File: src/rtl/mult_seq.sv
// Multi-cycle MULT/MULTU sequencer: shift-add over a shared external adder,
// producing a 64-bit product into hi/lo. Signed operands go through magnitude form.
module mult_seq #(
  parameter int unsigned WIDTH = 32
) (
  input  logic             clk,
  input  logic             rst_n,
  input  logic             start,
  input  logic             is_signed,
  input  logic [WIDTH-1:0] op_a,
  input  logic [WIDTH-1:0] op_b,
  output logic [WIDTH-1:0] add_a,
  output logic [WIDTH-1:0] add_b,
  output logic             add_cin,
  input  logic [WIDTH-1:0] add_sum,
  input  logic             add_cout,
  output logic             busy,
  output logic             done,
  output logic [WIDTH-1:0] hi,
  output logic [WIDTH-1:0] lo
);

  localparam int unsigned CNT_W = $clog2(WIDTH);

  typedef enum logic [2:0] {
    IDLE, NEG_A, NEG_B, MUL, FIX_LO, FIX_HI, DONE
  } state_t;

  state_t             state, state_nxt;
  logic [WIDTH-1:0]   m, m_nxt;
  logic [WIDTH-1:0]   q, q_nxt;
  logic [WIDTH-1:0]   acc_hi, acc_hi_nxt;
  logic [CNT_W-1:0]   cnt, cnt_nxt;
  logic               sgn, sgn_nxt;
  logic               neg, neg_nxt;
  logic               c, c_nxt;
  logic               busy_nxt;

  // State and datapath registers; hi/lo load only on entry to DONE
  always_ff @(posedge clk) begin
    if (!rst_n) begin
      state  <= IDLE;
      m      <= '0;
      q      <= '0;
      acc_hi <= '0;
      cnt    <= '0;
      sgn    <= 1'b0;
      neg    <= 1'b0;
      c      <= 1'b0;
      busy   <= 1'b0;
      done   <= 1'b0;
      hi     <= '0;
      lo     <= '0;
    end else begin
      state  <= state_nxt;
      m      <= m_nxt;
      q      <= q_nxt;
      acc_hi <= acc_hi_nxt;
      cnt    <= cnt_nxt;
      sgn    <= sgn_nxt;
      neg    <= neg_nxt;
      c      <= c_nxt;
      busy   <= busy_nxt;
      done   <= (state_nxt == DONE);
      if (state_nxt == DONE) begin
        hi <= acc_hi_nxt;
        lo <= q_nxt;
      end
    end
  end

  // Next-state, datapath updates and adder drive
  always_comb begin
    state_nxt  = state;
    m_nxt      = m;
    q_nxt      = q;
    acc_hi_nxt = acc_hi;
    cnt_nxt    = cnt;
    sgn_nxt    = sgn;
    neg_nxt    = neg;
    c_nxt      = c;
    add_a      = '0;
    add_b      = '0;
    add_cin    = 1'b0;

    unique case (state)
      IDLE, DONE: begin
        state_nxt = IDLE;
        if (start) begin
          m_nxt      = op_a;
          q_nxt      = op_b;
          sgn_nxt    = is_signed;
          neg_nxt    = is_signed & (op_a[WIDTH-1] ^ op_b[WIDTH-1]);
          acc_hi_nxt = '0;
          cnt_nxt    = '0;
          c_nxt      = 1'b0;
          state_nxt  = is_signed ? NEG_A : MUL;
        end
      end
      NEG_A: begin
        add_a   = ~m;
        add_cin = 1'b1;
        if (m[WIDTH-1]) m_nxt = add_sum;
        state_nxt = NEG_B;
      end
      NEG_B: begin
        add_a   = ~q;
        add_cin = 1'b1;
        if (q[WIDTH-1]) q_nxt = add_sum;
        state_nxt = MUL;
      end
      MUL: begin
        add_a = acc_hi;
        add_b = m;
        // {acc_hi,q} shifts right one place per step, absorbing the partial sum
        if (q[0]) begin
          acc_hi_nxt = {add_cout, add_sum[WIDTH-1:1]};
          q_nxt      = {add_sum[0], q[WIDTH-1:1]};
        end else begin
          acc_hi_nxt = {1'b0, acc_hi[WIDTH-1:1]};
          q_nxt      = {acc_hi[0], q[WIDTH-1:1]};
        end
        cnt_nxt = cnt + CNT_W'(1);
        if (cnt == CNT_W'(WIDTH - 1)) state_nxt = sgn ? FIX_LO : DONE;
      end
      FIX_LO: begin
        add_a   = ~q;
        add_cin = 1'b1;
        if (neg) begin
          q_nxt = add_sum;
          c_nxt = add_cout;
        end else begin
          c_nxt = 1'b0;
        end
        state_nxt = FIX_HI;
      end
      FIX_HI: begin
        add_a   = ~acc_hi;
        add_cin = c;
        if (neg) acc_hi_nxt = add_sum;
        state_nxt = DONE;
      end
      default: state_nxt = IDLE;
    endcase
  end

  assign busy_nxt = (state_nxt != IDLE) && (state_nxt != DONE);

endmodule

File: config.mk
export PLATFORM = ihp-sg13g2
export DESIGN_NAME = mult_seq
export DESIGN_NICKNAME = d
export VERILOG_FILES = /design/src/rtl/mult_seq.sv
export SDC_FILE = /design/constraint.sdc
export NUM_CORES = 1
export LEC_CHECK = 0
export ABC_AREA = 1
export BUFFER_PORTS_ARGS = -buffer_cell sg13g2_buf_2
export CORE_UTILIZATION = 47
export DETAILED_ROUTE_END_ITERATION = 8
export PLACE_DENSITY = 0.7
export SKIP_CTS_REPAIR_TIMING = 1
export SYNTH_ARGS = -nofsm -noshare
export SYNTH_HDL_FRONTEND = slang
export SYNTH_SLANG_ARGS = --single-unit
File: constraint.sdc
create_clock -name clk -period 1.7 [get_ports clk]
set_clock_uncertainty 0.2 [all_clocks]
set_input_delay 0.17 -clock clk [delete_from_list [all_inputs] [get_ports clk]]
set_output_delay 0.17 -clock clk [all_outputs]
set_load 0.01 [all_outputs]
# Yosys cells after proc, flatten, opt, wreduce, memory -nomap -nowiden
# Cells that the tools add are included.
# totals
regBits	173
romBits	0
input_bits	101
ram_bits	0
latchBits	0
mem_count	0
# op_classes
magnitude_cmp	0
muxes	25
mul	0
addsub	1
eq_ne	11
n_reduce_logical	14
div	0
shift	0
bitwise	5
# ops
cell	count
32-bit two-way mux	10
32-bit one-hot mux with 4 select lines	2
32-bit inverter	3
32-bit one-hot mux with 3 select lines	1
32-bit one-hot mux with 2 select lines	1
3-bit one-hot mux with 6 select lines	1
3-bit equality test, second input constant	4
5-bit one-hot mux with 2 select lines	1
2-bit AND reduction	4
3-bit by 2-bit equality test with 1-bit output, second input constant	2
2-bit two-way mux	3
2-bit nonzero test	3
5-bit by 1-bit adder with 5-bit output, second input constant	1
5-bit equality test, second input constant	1
5-bit two-way mux	1
2-bit != test, second input constant	2
1-bit one-hot mux with 2 select lines	2
2-bit OR reduction	2
3-bit by 1-bit equality test with 1-bit output, second input constant	1
3-bit logical NOT	1
3-bit two-way mux	1
3-bit != test, second input constant	1
3-bit AND reduction	1
3-bit nonzero test	1
other kinds (5)	6

# Depth between registers and ports, before layout
# Gate-level depths: netlist (run 1).
# depth
depth_word	5
mapped_depth	14
ltp_nobuf	11

# Worst setup path before layout (run 1)
# OpenSTA, ideal clock, no wires.
# synth_path
kind	reg-to-reg
start	register state[2]
end	register lo[23]
t_required_ns	1.382
setup_slack_ns	0.251
arrival_time_ns	1.131
stages_incl_launch_ff	15
cell_sequence	dfrbpq_1 inv_8 nand2_2 nand2_1 nor3_2 buf_4 nor2b_2 nand2_2 nor2_2 buf_8 nand2_2 buf_8 buf_16 nand3_1 nand2_2
# synth_via
elab_chain_len	4
word_cells_on_any_way	12
cone_classes	eq/ne (7); mux (3); reduce/logical (2)
# synth_lines
element	line_no	text
from (decl)	29	state_t state, state_nxt;
from (signal assigned)	55	state <= state_nxt;
3-bit equality test / 3-bit logical NOT (equally long branches)	86	unique case (state)
2-bit OR reduction	86	
3-bit one-hot mux with 6 select lines	86	
3-bit equality test	65	if (state_nxt == DONE) begin
to (signal assigned)	67	lo <= q_nxt;
to (decl)	20	output logic [WIDTH-1:0] lo
# Several ways; a longest one is shown, not always the timed one.
# A chain may end at the register's enable or synchronous reset.

# Final worst setup path (run 1)
# layout_path
start	register state[2]
end	output add_a[8]
# layout_via
elab_chain_len	3
word_cells_on_any_way	7
cone_classes	eq/ne (5); mux (1); reduce/logical (1)
# layout_lines
element	line_no	text
3-bit equality test / 3-bit by 2-bit equality test with 1-bit output (equally long branches)	86	
2-bit OR reduction (no source line)	n/a	
32-bit one-hot mux with 4 select lines *	86	
to (decl)	12	output logic [WIDTH-1:0] add_a,
# Every way passes the cells marked *; elsewhere a longest branch is shown, timed or not.

==> flow_metrics.env, run 1 <==
export IMPL_clkSlewWorstSetupHoldPaths_ns=0.03
export IMPL_start_kind="register"
export IMPL_grt_use_total=0.123
export IMPL_mostFrequentLayoutCell="nand2_1"
export IMPL_rsz0062_at_grt="yes"
export IMPL_initialDrtViolationCount=1072
export IMPL_grt_pass1_vias=11393
export IMPL_grt_start_max_net_pins=17
export IMPL_cts_buffer_depth=3
export IMPL_fmax_mhz=547
export IMPL_dp_slack_ns=-0.0445
export IMPL_setup_violations=52
export IMPL_avgRoutedWirePerCell_um=27.5
export IMPL_ant_nets=0
export IMPL_die_x_um=238
export IMPL_grt_antenna_before_repair=0
export IMPL_ys_ff_latch=173
export IMPL_cts_sinks=173
export IMPL_area_growth_pct=42.3
export IMPL_cts_tree="built"
export IMPL_status="finished, violations left"
export IMPL_layout_common_cells="nand2_1, buf_2, tiehi, dfrbpq_1, nand3_1"
export IMPL_end_kind="output port"
export IMPL_cp_arrival_ns=1.46
export IMPL_detail_route_first_pass_iterations=5
export IMPL_initial_core_util=0.477
export IMPL_tap_cells=0
export IMPL_grt_pass1_wl_um=80500
export IMPL_tightestPinTransition_ns=0.242
export IMPL_slew_headroom=0.903
export IMPL_p_leak_nw=1030
export IMPL_ys_warn_count=1
export IMPL_power_mw=12.8
export IMPL_peakVddDrop_mv=23.4
export IMPL_rr_endpoint="hi[23]"
export IMPL_p_per_area_nw_per_um2=467
export IMPL_synth_area_um2=19300
export IMPL_h_tree_depth=5
export IMPL_rows=53
export IMPL_synthDistinctLibCells=29
export IMPL_hold_path_endpoint="q[16]"
export IMPL_crit_required_ns=1.33
export IMPL_n_antenna_cell=0
export IMPL_vias=12069
export IMPL_r2r_slack_ns=-0.01
export IMPL_portBuffers=231
export IMPL_layout_drive_gt1_share=0.232
export IMPL_clock_latency_ns=0.37
export IMPL_finalHoldViolations=1
export IMPL_drv_fanout=1
export IMPL_setup_ws_ns=-0.127
export IMPL_die_h_um=238
export IMPL_drc=0
export IMPL_core_area_um2=40500
export IMPL_min_from="op_b[16]"
export IMPL_clock_root_buffer="buf_8"
export IMPL_io_pins=232
export IMPL_r2r_start="state[2]"
export IMPL_syn_inst=1400
export IMPL_viasPerCell=5.77
export IMPL_yosysTopAreaCell="dfrbpq_1"
export IMPL_avgSynthCellArea_um2=13.8
export IMPL_yosysSeqAreaShare=0.439
export IMPL_die_area_um2=56500
export IMPL_finalCriticalPeriod_ns=1.83
export IMPL_slew_viol_final=0
export IMPL_rr_worst_depth=13
export IMPL_fin_hold_ws_ns=-0.0299
export IMPL_min_delay_path_depth=4
export IMPL_cts_made_buffers=49
export IMPL_hp_class="in2reg"
export IMPL_min_period_over_period=1.07
export IMPL_yosys_area_top_type_share=0.439
export IMPL_synthTopCellsByArea="dfrbpq_1, nand2_1, nand3_1"
export IMPL_crit_fanout=7
export IMPL_critPathKind="reg2out"
export IMPL_gp_congestion=0.537
export IMPL_yosys_most_used_dff="dfrbpq_1"
export IMPL_nets=2183
export IMPL_violations="negative hold slack, max-fanout violations, negative setup slack"
export IMPL_final_core_util=0.679
export IMPL_maxCapViolCount=0
export IMPL_overflow=0
export IMPL_place_hpwl_um=44200
export IMPL_drt_total_wl_um=57500
## power by group
part | internal, mW | switching, mW | total (mW)
registers | 5.85 | 0.127 | 5.97
clock network | 2.82 | 1.41 | 4.23
logic | 1.14 | 1.49 | 2.63
total | 9.80 | 3.02 | 12.8
## cell type report
type	count	area [um^2]
Clock buffer	49	1500
Clock inverter	13	70.8
Fill cell	2003	13000
Inverter	102	604
Multi-Input combinational cell	1015	8980
Sequential cell	173	8480
Tie cell	173	1260
Timing Repair Buffer	568	6580
## stage by stage
| step | TNS, ns | cell area (um^2) | hold WS (ns) | std cells |
|---|---|---|---|---|
| after floorplan | 0 | 20600 | 0.0795 | 1572 |
| after global placement | -0.00212 | 22900 | 0.0758 | 1884 |
| after detailed placement | -0.458 | 22900 | 0.0771 | 1884 |
| after CTS | -17.84 | 24500 | -0.207 | 1946 |
| after global routing | -9.85 | 27500 | 0.0233 | 2093 |
| final | -2.45 | 27500 | -0.0299 | 2093 |
## routing by layer
layer / routed length, um / track usage / vias up
Metal1: - / - / 5979
Metal2: 26600 / 0.285 / 5483
Metal3: 26200 / 0.210 / 594
Metal4: 4680 / 0.00542 / 13
Metal5: 151 / 0 / -
## cell families (layout without fill, tap and decap cells)
group                     count (synthesis)  in the layout  share of synthesized area
muxes                                     1              1                   0.000940
xor gates and xnor gates                  1              1                   0.000752
and+or+nand+nor                         692            692                      0.294
AOI/OAI and AO/OA                       321            321                      0.162
other                                     1            173                   0.000376
DFF                                     173            173                      0.439
buffers and inverters                   211            732                      0.102
## worst max-delay path, cell delays in order, from the launching register on
cell,delay (ns)
dfrbpq_2,0.22
inv_8,0.04
nand2_2,0.07
nor2_2,0.06
nor2_2,0.11
inv_4,0.08
buf_8,0.10
buf_8,0.08
nand2b_1,0.07
nand3_1,0.13
buf_2,0.12
## flip-flops by register name (all words and copies together) (netlist names)
signal,count
state,3
sgn,1
done,1
hi,32
q,32
acc_hi,32
c,1
cnt,5
lo,32
neg,1
m,32
busy,1
## worst max path at each step
stage / endpoint / slack [ns] / depth (start not counted) / startpoint
3_5_place_dp: hi[13] / -0.04 / 10 / state[2]
6_report: add_a[8] / -0.13 / 10 / state[2]
5_1_grt: add_a[8] / -0.21 / 10 / state[2]
3_3_place_gp: hi[13] / -0.002 / 10 / state[2]
4_1_cts: add_a[9] / -0.36 / 9 / state[2]
2_1_floorplan: lo[23] / 0.25 / 14 / state[2]
## synth_stat cells, types with 14 or more instances
| master | count |
|---|---|
| buf_2 | 28 |
| buf_4 | 18 |
| a22oi_1 | 65 |
| nand3_1 | 151 |
| o21ai_1 | 108 |
| nor3_1 | 14 |
| a21o_1 | 22 |
| nor2b_1 | 40 |
| nand2b_1 | 31 |
| buf_8 | 14 |
| nor2_1 | 61 |
| nand2_2 | 36 |
| a21oi_1 | 121 |
| inv_1 | 95 |
| dfrbpq_1 | 173 |
| nor2_2 | 16 |
| nand2_1 | 338 |
| buf_1 | 44 |
(Power assumes the default switching activity.)
==> run 2, diff against run 1 <==
--- a/config.mk
+++ b/config.mk
@@ -9,7 +9,7 @@
 export BUFFER_PORTS_ARGS = -buffer_cell sg13g2_buf_2
 export CORE_UTILIZATION = 47
 export DETAILED_ROUTE_END_ITERATION = 8
-export PLACE_DENSITY = 0.7
+export PLACE_DENSITY = 0.73
 export SKIP_CTS_REPAIR_TIMING = 1
 export SYNTH_ARGS = -nofsm -noshare
 export SYNTH_HDL_FRONTEND = slang
==> constraint.sdc (replaced) <==
create_clock -name clk -period 1.6 [get_ports clk]
set_clock_uncertainty 0.2 [all_clocks]
set_input_delay 0.16 -clock clk [delete_from_list [all_inputs] [get_ports clk]]
set_output_delay 0.16 -clock clk [all_outputs]
set_load 0.01 [all_outputs]
==> run 2 against run 1 <==
Compared with the run above: the flow still finishes with violations (negative hold slack, max-fanout violations, negative setup slack); first-iteration DRC count increased by 2.2%; sequential share of layout area decreased by 1.1 points; core utilization increased by 2.5 points; count of clock-buffer cells in the layout unchanged; global-route usage about the same; combinational power increased by 12%; register-to-register slack got worse by 0.17 ns; worst setup slack got worse by 0.13 ns; critical path depth unchanged; critical endpoint is now add_a[3]; largest cell class unchanged.
==> flow_metrics.env, run 2 (synthesis results as in run 1) <==
export IMPL_min_delay_path_depth=5
export IMPL_drv_fanout=1
export IMPL_nets=2216
export IMPL_core_area_um2=40500
export IMPL_design_area_um2=28500
export IMPL_crit_required_ns=1.24
export IMPL_status="finished, violations left"
export IMPL_cp_arrival_ns=1.50
export IMPL_crit_fanout=8
export IMPL_rr_worst_depth=16
export IMPL_ant_nets=0
export IMPL_initialDrtViolationCount=1096
export IMPL_p_leak_nw=1020
export IMPL_die_area_um2=56500
export IMPL_cts_buffer_depth=3
export IMPL_clock_root_buffer="buf_8"
export IMPL_detail_route_first_pass_iterations=5
export IMPL_r2r_slack_ns=-0.18
export IMPL_n_antenna_cell=0
export IMPL_finalCriticalPeriod_ns=1.86
export IMPL_drt_total_wl_um=58600
export IMPL_place_hpwl_um=44100
export IMPL_layout_drive_gt1_share=0.267
export IMPL_path_buf_inv=6
export IMPL_grt_pass1_vias=11376
export IMPL_rows=53
export IMPL_p_per_area_nw_per_um2=483
export IMPL_critPathKind="reg2out"
export IMPL_dp_slack_ns=-0.0636
export IMPL_r2r_start="state[2]"
export IMPL_hp_class="in2reg"
export IMPL_peakVddDrop_mv=15.5
export IMPL_die_h_um=238
export IMPL_min_from="op_b[31]"
export IMPL_setup_ws_ns=-0.257
export IMPL_portBuffers=231
export IMPL_grt_antenna_before_repair=0
export IMPL_clock_latency_ns=0.38
export IMPL_cts_made_buffers=49
export IMPL_grt_start_max_net_pins=17
export IMPL_fill_cells=1814
export IMPL_grt_use_total=0.123
export IMPL_avgRoutedWirePerCell_um=27.6
export IMPL_initial_core_util=0.477
export IMPL_cts_tree="built"
export IMPL_slew_viol_final=0
export IMPL_tightestPinTransition_ns=0.218
export IMPL_cp_cell_sequence="inv_8, nand2_2, nor2_2, buf_2, buf_8, buf_16, buf_16, a22oi_1, nand3_1, buf_2"
export IMPL_cts_sinks=173
export IMPL_clkSlewWorstSetupHoldPaths_ns=0.03
export IMPL_io_pins=232
export IMPL_viasPerCell=5.87
export IMPL_maxCapViolCount=0
export IMPL_setup_violations=136
export IMPL_rr_endpoint="hi[25]"
export IMPL_layout_common_cells="nand2_1, buf_2, tiehi, dfrbpq_1, nand3_1"
export IMPL_h_tree_depth=5
export IMPL_mostFrequentLayoutCell="nand2_1"
export IMPL_start_kind="register"
export IMPL_min_period_over_period=1.16
export IMPL_post_dp_cell_area_um2=23300
export IMPL_drc=0
export IMPL_power_mw=13.8
export IMPL_slew_headroom=0.913
export IMPL_area_growth_pct=47.7
export IMPL_fmax_mhz=539
export IMPL_hold_path_endpoint="q[31]"
export IMPL_die_x_um=238
export IMPL_rsz0062_at_grt="yes"
export IMPL_slowest_delay_ns=0.22
export IMPL_fin_hold_ws_ns=-0.00635
export IMPL_end_kind="output port"
export IMPL_finalHoldViolations=1
export IMPL_path_delay_family="buffers and inverters"
export IMPL_grt_pass1_wl_um=79900
export IMPL_gp_congestion=0.532
export IMPL_tap_cells=0
export IMPL_overflow=0
export IMPL_violations="negative hold slack, max-fanout violations, negative setup slack"
export IMPL_worst_path_max_delay_cell="dfrbpq_2"
export IMPL_vias=12470
-- run 2: changes by cell type in the layout (fill, tap and decap cells not counted), moves of 3 or more --
cell and change:
buf_8 +5, buf_2 +19, nand2_1 -33, nor3_1 -3, nand2_2 +33, nor3_2 +3
buf_16 +14, a21oi_2 +4, a21oi_1 -4, nor2_1 -7, nor2_2 +7, dlygate4sd3_1 -4
-- run 2: worst min-delay path: stages --
cell and delay, ns:
buf_2 0.07, nand2_1 0.06, nand3_1 0.05, nor2_1 0.04, nor2_1 0.09
-- run 2: how the worst max path moves through the flow --
stage | depth (start not counted) | slack (ns) | startpoint | to
floorplan | 14 | 0.15 | state[2] | lo[23]
global placement | 12 | -0.03 | state[2] | hi[16]
detailed placement | 10 | -0.06 | state[1] | lo[3]
CTS | 9 | -0.45 | state[1] | add_a[9]
global route | 10 | -0.33 | state[2] | add_a[3]
finish | 10 | -0.26 | state[2] | add_a[3]
-- run 2: metrics by stage --
stage / hold WS, ns / setup TNS, ns / utilization / std cells
final: -0.00635 / -19.45 / 0.704 / 2126
after global routing: 0.0181 / -25.59 / 0.704 / 2126
after global placement: 0.0741 / -0.130 / 0.574 / 1902
after floorplan: 0.0795 / 0 / - / 1572
after detailed placement: 0.0780 / -1.30 / 0.574 / 1902
after CTS: -0.207 / -24.05 / 0.613 / 1964
-- run 2: cell type report --
| type | instances | area (um^2) | area share |
|---|---|---|---|
| clock buffers | 49 | 1500 | 0.0528 |
| clock inverters | 13 | 70.8 | 0.00248 |
| inverters | 102 | 601 | 0.0211 |
| multi-input cells | 1015 | 9180 | 0.322 |
| flip-flops and latches | 173 | 8480 | 0.297 |
| tie cells | 173 | 1260 | 0.0440 |
| repair buffers | 601 | 7420 | 0.260 |
-- run 2: power by group --
| part | switching, mW | internal, mW | total (mW) |
|---|---|---|---|
| clock | 1.51 | 2.99 | 4.50 |
| sequential | 0.134 | 6.21 | 6.34 |
| combinational | 1.62 | 1.32 | 2.94 |
-- run 2: layer usage --
layer | wire length (um) | global-route usage
Metal3 | 26300 | 0.209
Metal2 | 27200 | 0.287
Metal5 | 202 | 0
Metal4 | 4890 | 0.00267
==> run 3, diff against run 2 <==
--- a/config.mk
+++ b/config.mk
@@ -6,10 +6,11 @@
 export NUM_CORES = 1
 export LEC_CHECK = 0
 export ABC_AREA = 1
-export BUFFER_PORTS_ARGS = -buffer_cell sg13g2_buf_2
 export CORE_UTILIZATION = 47
+export CTS_CLUSTER_DIAMETER = 200
 export DETAILED_ROUTE_END_ITERATION = 8
-export PLACE_DENSITY = 0.73
+export DONT_BUFFER_PORTS = 1
+export PLACE_DENSITY = 0.66
 export SKIP_CTS_REPAIR_TIMING = 1
 export SYNTH_ARGS = -nofsm -noshare
 export SYNTH_HDL_FRONTEND = slang
==> run 3 against run 2 <==
Compared with the run above: the run still ends with negative hold slack, max-fanout violations, negative setup slack unresolved; count of clock-buffer cells in the layout is the same; sequential share of layout area grew 1.6 points; die area is the same; power shrank 0.70%; routed wire length shrank 2.1%; final cell count shrank 10%; first-iteration DRC count shrank 24%; core utilization shrank 3.5 points; worst setup slack gained 0.052 ns; critical path depth is the same; hold slack lost 0.022 ns; global-route usage shrank 0.19 points; critical path type unchanged; critical endpoint is now add_a[6].
==> flow_metrics.env, run 3 (synthesis results as in run 1) <==
export IMPL_clock_latency_ns=0.38
export IMPL_worst_path_max_delay_cell="dfrbpq_2"
export IMPL_cts_tree="built"
export IMPL_switchingPower_mw=3.22
export IMPL_io_pins=232
export IMPL_maxCapViolCount=0
export IMPL_rr_worst_depth=15
export IMPL_p_int_mw=10.5
export IMPL_grt_pass1_vias=10445
export IMPL_p_sw_frac=0.236
export IMPL_nets=1994
export IMPL_fill_cells=1959
export IMPL_portBuffers=0
export IMPL_core_area_um2=40500
export IMPL_mostFrequentLayoutCell="nand2_1"
export IMPL_ant_nets=0
export IMPL_finalCriticalPeriod_ns=1.80
export IMPL_status="finished, violations left"
export IMPL_seq_area_um2=8480
export IMPL_wl_metal4_um=3570
export IMPL_area_growth_pct=40.4
export IMPL_fmax_mhz=554
export IMPL_die_h_um=238
export IMPL_setup_violations=129
export IMPL_path_buf_inv=6
export IMPL_tap_cells=0
export IMPL_slew_headroom=0.890
export IMPL_power_mw=13.7
export IMPL_vias=11406
export IMPL_die_x_um=238
export IMPL_path_depth=10
export IMPL_cts_made_buffers=49
export IMPL_path_delay_family="buffers and inverters"
export IMPL_min_period_over_period=1.13
export IMPL_viasPerCell=5.99
export IMPL_p_leak_nw=1070
export IMPL_crit_top_cell="buf_16"
export IMPL_cp_arrival_ns=1.44
export IMPL_fin_hold_ws_ns=-0.0284
export IMPL_die_area_um2=56500
export IMPL_crit_required_ns=1.24
export IMPL_setup_ws_ns=-0.204
export IMPL_multi_input_area_um2=9160
export IMPL_finalHoldViolations=4
export IMPL_rows=53
export IMPL_violations="negative hold slack, max-fanout violations, negative setup slack"
export IMPL_gp_congestion=0.528
export IMPL_cts_buffer_depth=3
export IMPL_grt_use_total=0.121
export IMPL_n_antenna_cell=0
export IMPL_p_per_area_nw_per_um2=505
export IMPL_slowest_delay_ns=0.22
export IMPL_critPathKind="reg2out"
export IMPL_cp_cell_sequence="inv_8, nand2_2, nor2_2, buf_8, buf_16, buf_16, buf_16, buf_16, a22oi_1, nand3_1"
export IMPL_layout_drive_gt1_share=0.188
export IMPL_peakVddDrop_mv=13.3
export IMPL_min_delay_path_depth=6
export IMPL_crit_fanout=7
export IMPL_drc=0
export IMPL_drv_fanout=2
export IMPL_grt_antenna_before_repair=0
export IMPL_place_hpwl_um=42700
export IMPL_initial_core_util=0.477
export IMPL_end_kind="output port"
export IMPL_rsz0062_at_grt="yes"
export IMPL_clockPowerShare=0.329
export IMPL_p_seq_frac=0.464
export IMPL_grt_pass1_wl_um=77300
export IMPL_hp_class="in2reg"
export IMPL_drt_total_wl_um=57400
export IMPL_clkSlewWorstSetupHoldPaths_ns=0.03
export IMPL_avgRoutedWirePerCell_um=30.2
export IMPL_metal2Wirelength_um=27000
export IMPL_metal3WireLength_um=26700
export IMPL_slew_viol_final=0
export IMPL_h_tree_depth=5
export IMPL_cts_sinks=173
export IMPL_final_core_util=0.669
export IMPL_layout_common_cells="nand2_1, tiehi, dfrbpq_1, nand3_1, buf_1"
export IMPL_clock_root_buffer="buf_8"
export IMPL_overflow=0
export IMPL_dp_slack_ns=-0.257
export IMPL_grt_start_max_net_pins=97
export IMPL_start_kind="register"
export IMPL_tightestPinTransition_ns=0.277
export IMPL_initialDrtViolationCount=828
export IMPL_detail_route_first_pass_iterations=5
export IMPL_comb_power_share=0.207
run 3: power by group through the flow:
stage          combinational [mW]  sequential [mW]  clock, mW
2_1_floorplan                1.34             6.33          0
3_3_place_gp                 2.01             6.39          0
3_5_place_dp                 2.04             6.39          0
4_1_cts                      2.05             6.34       4.51
5_1_grt                      3.03             6.37       4.72
6_report                     2.83             6.35       4.51
run 3: worst paths after layout:
path                                  start  slack, ns          to
worst max-delay path               state[2]      -0.20    add_a[6]
worst min-delay path            add_sum[10]      -0.03  acc_hi[10]
worst max register to register     state[2]      -0.12      lo[23]
worst min register to register       cnt[2]       0.10      cnt[2]
run 3: tightest hold or removal path: cells and delay by family:
family / cells / cell delay [ns]
and+or+nand+nor: 3 / 0.18
buffers and inverters: 2 / 0.08
AOI/OAI and AO/OA: 1 / 0.07
run 3: area by class of cell:
cell class / instances / area share
clock inverter: 13 / 0.00261
clock buffer: 49 / 0.0555
multi-input combinational: 1015 / 0.338
timing repair buffer: 379 / 0.221
sequential: 173 / 0.313
inverter: 102 / 0.0233
tie: 173 / 0.0463
run 3: metrics by stage:
step / std cells / instance area (um^2) / TNS [ns] / hold slack, ns
2_1_floorplan: 1572 / 20600 / 0 / 0.0795
3_3_place_gp: 1673 / 21300 / -0.782 / 0.0850
3_5_place_dp: 1674 / 21300 / -6.44 / 0.0900
4_1_cts: 1736 / 22900 / -30.09 / -0.318
5_1_grt: 1904 / 27100 / -24.27 / 0.00416
6_report: 1904 / 27100 / -11.26 / -0.0284
run 3: per-layer routing:
layer | vias to the layer above | share of wire | GRT usage
Metal1 | 5599 | - | -
Metal2 | 5281 | 0.47 | 0.279
Metal3 | 516 | 0.47 | 0.210
Metal4 | 10 | 0.062 | 0.00114
Metal5 | - | 0.0017 | 0
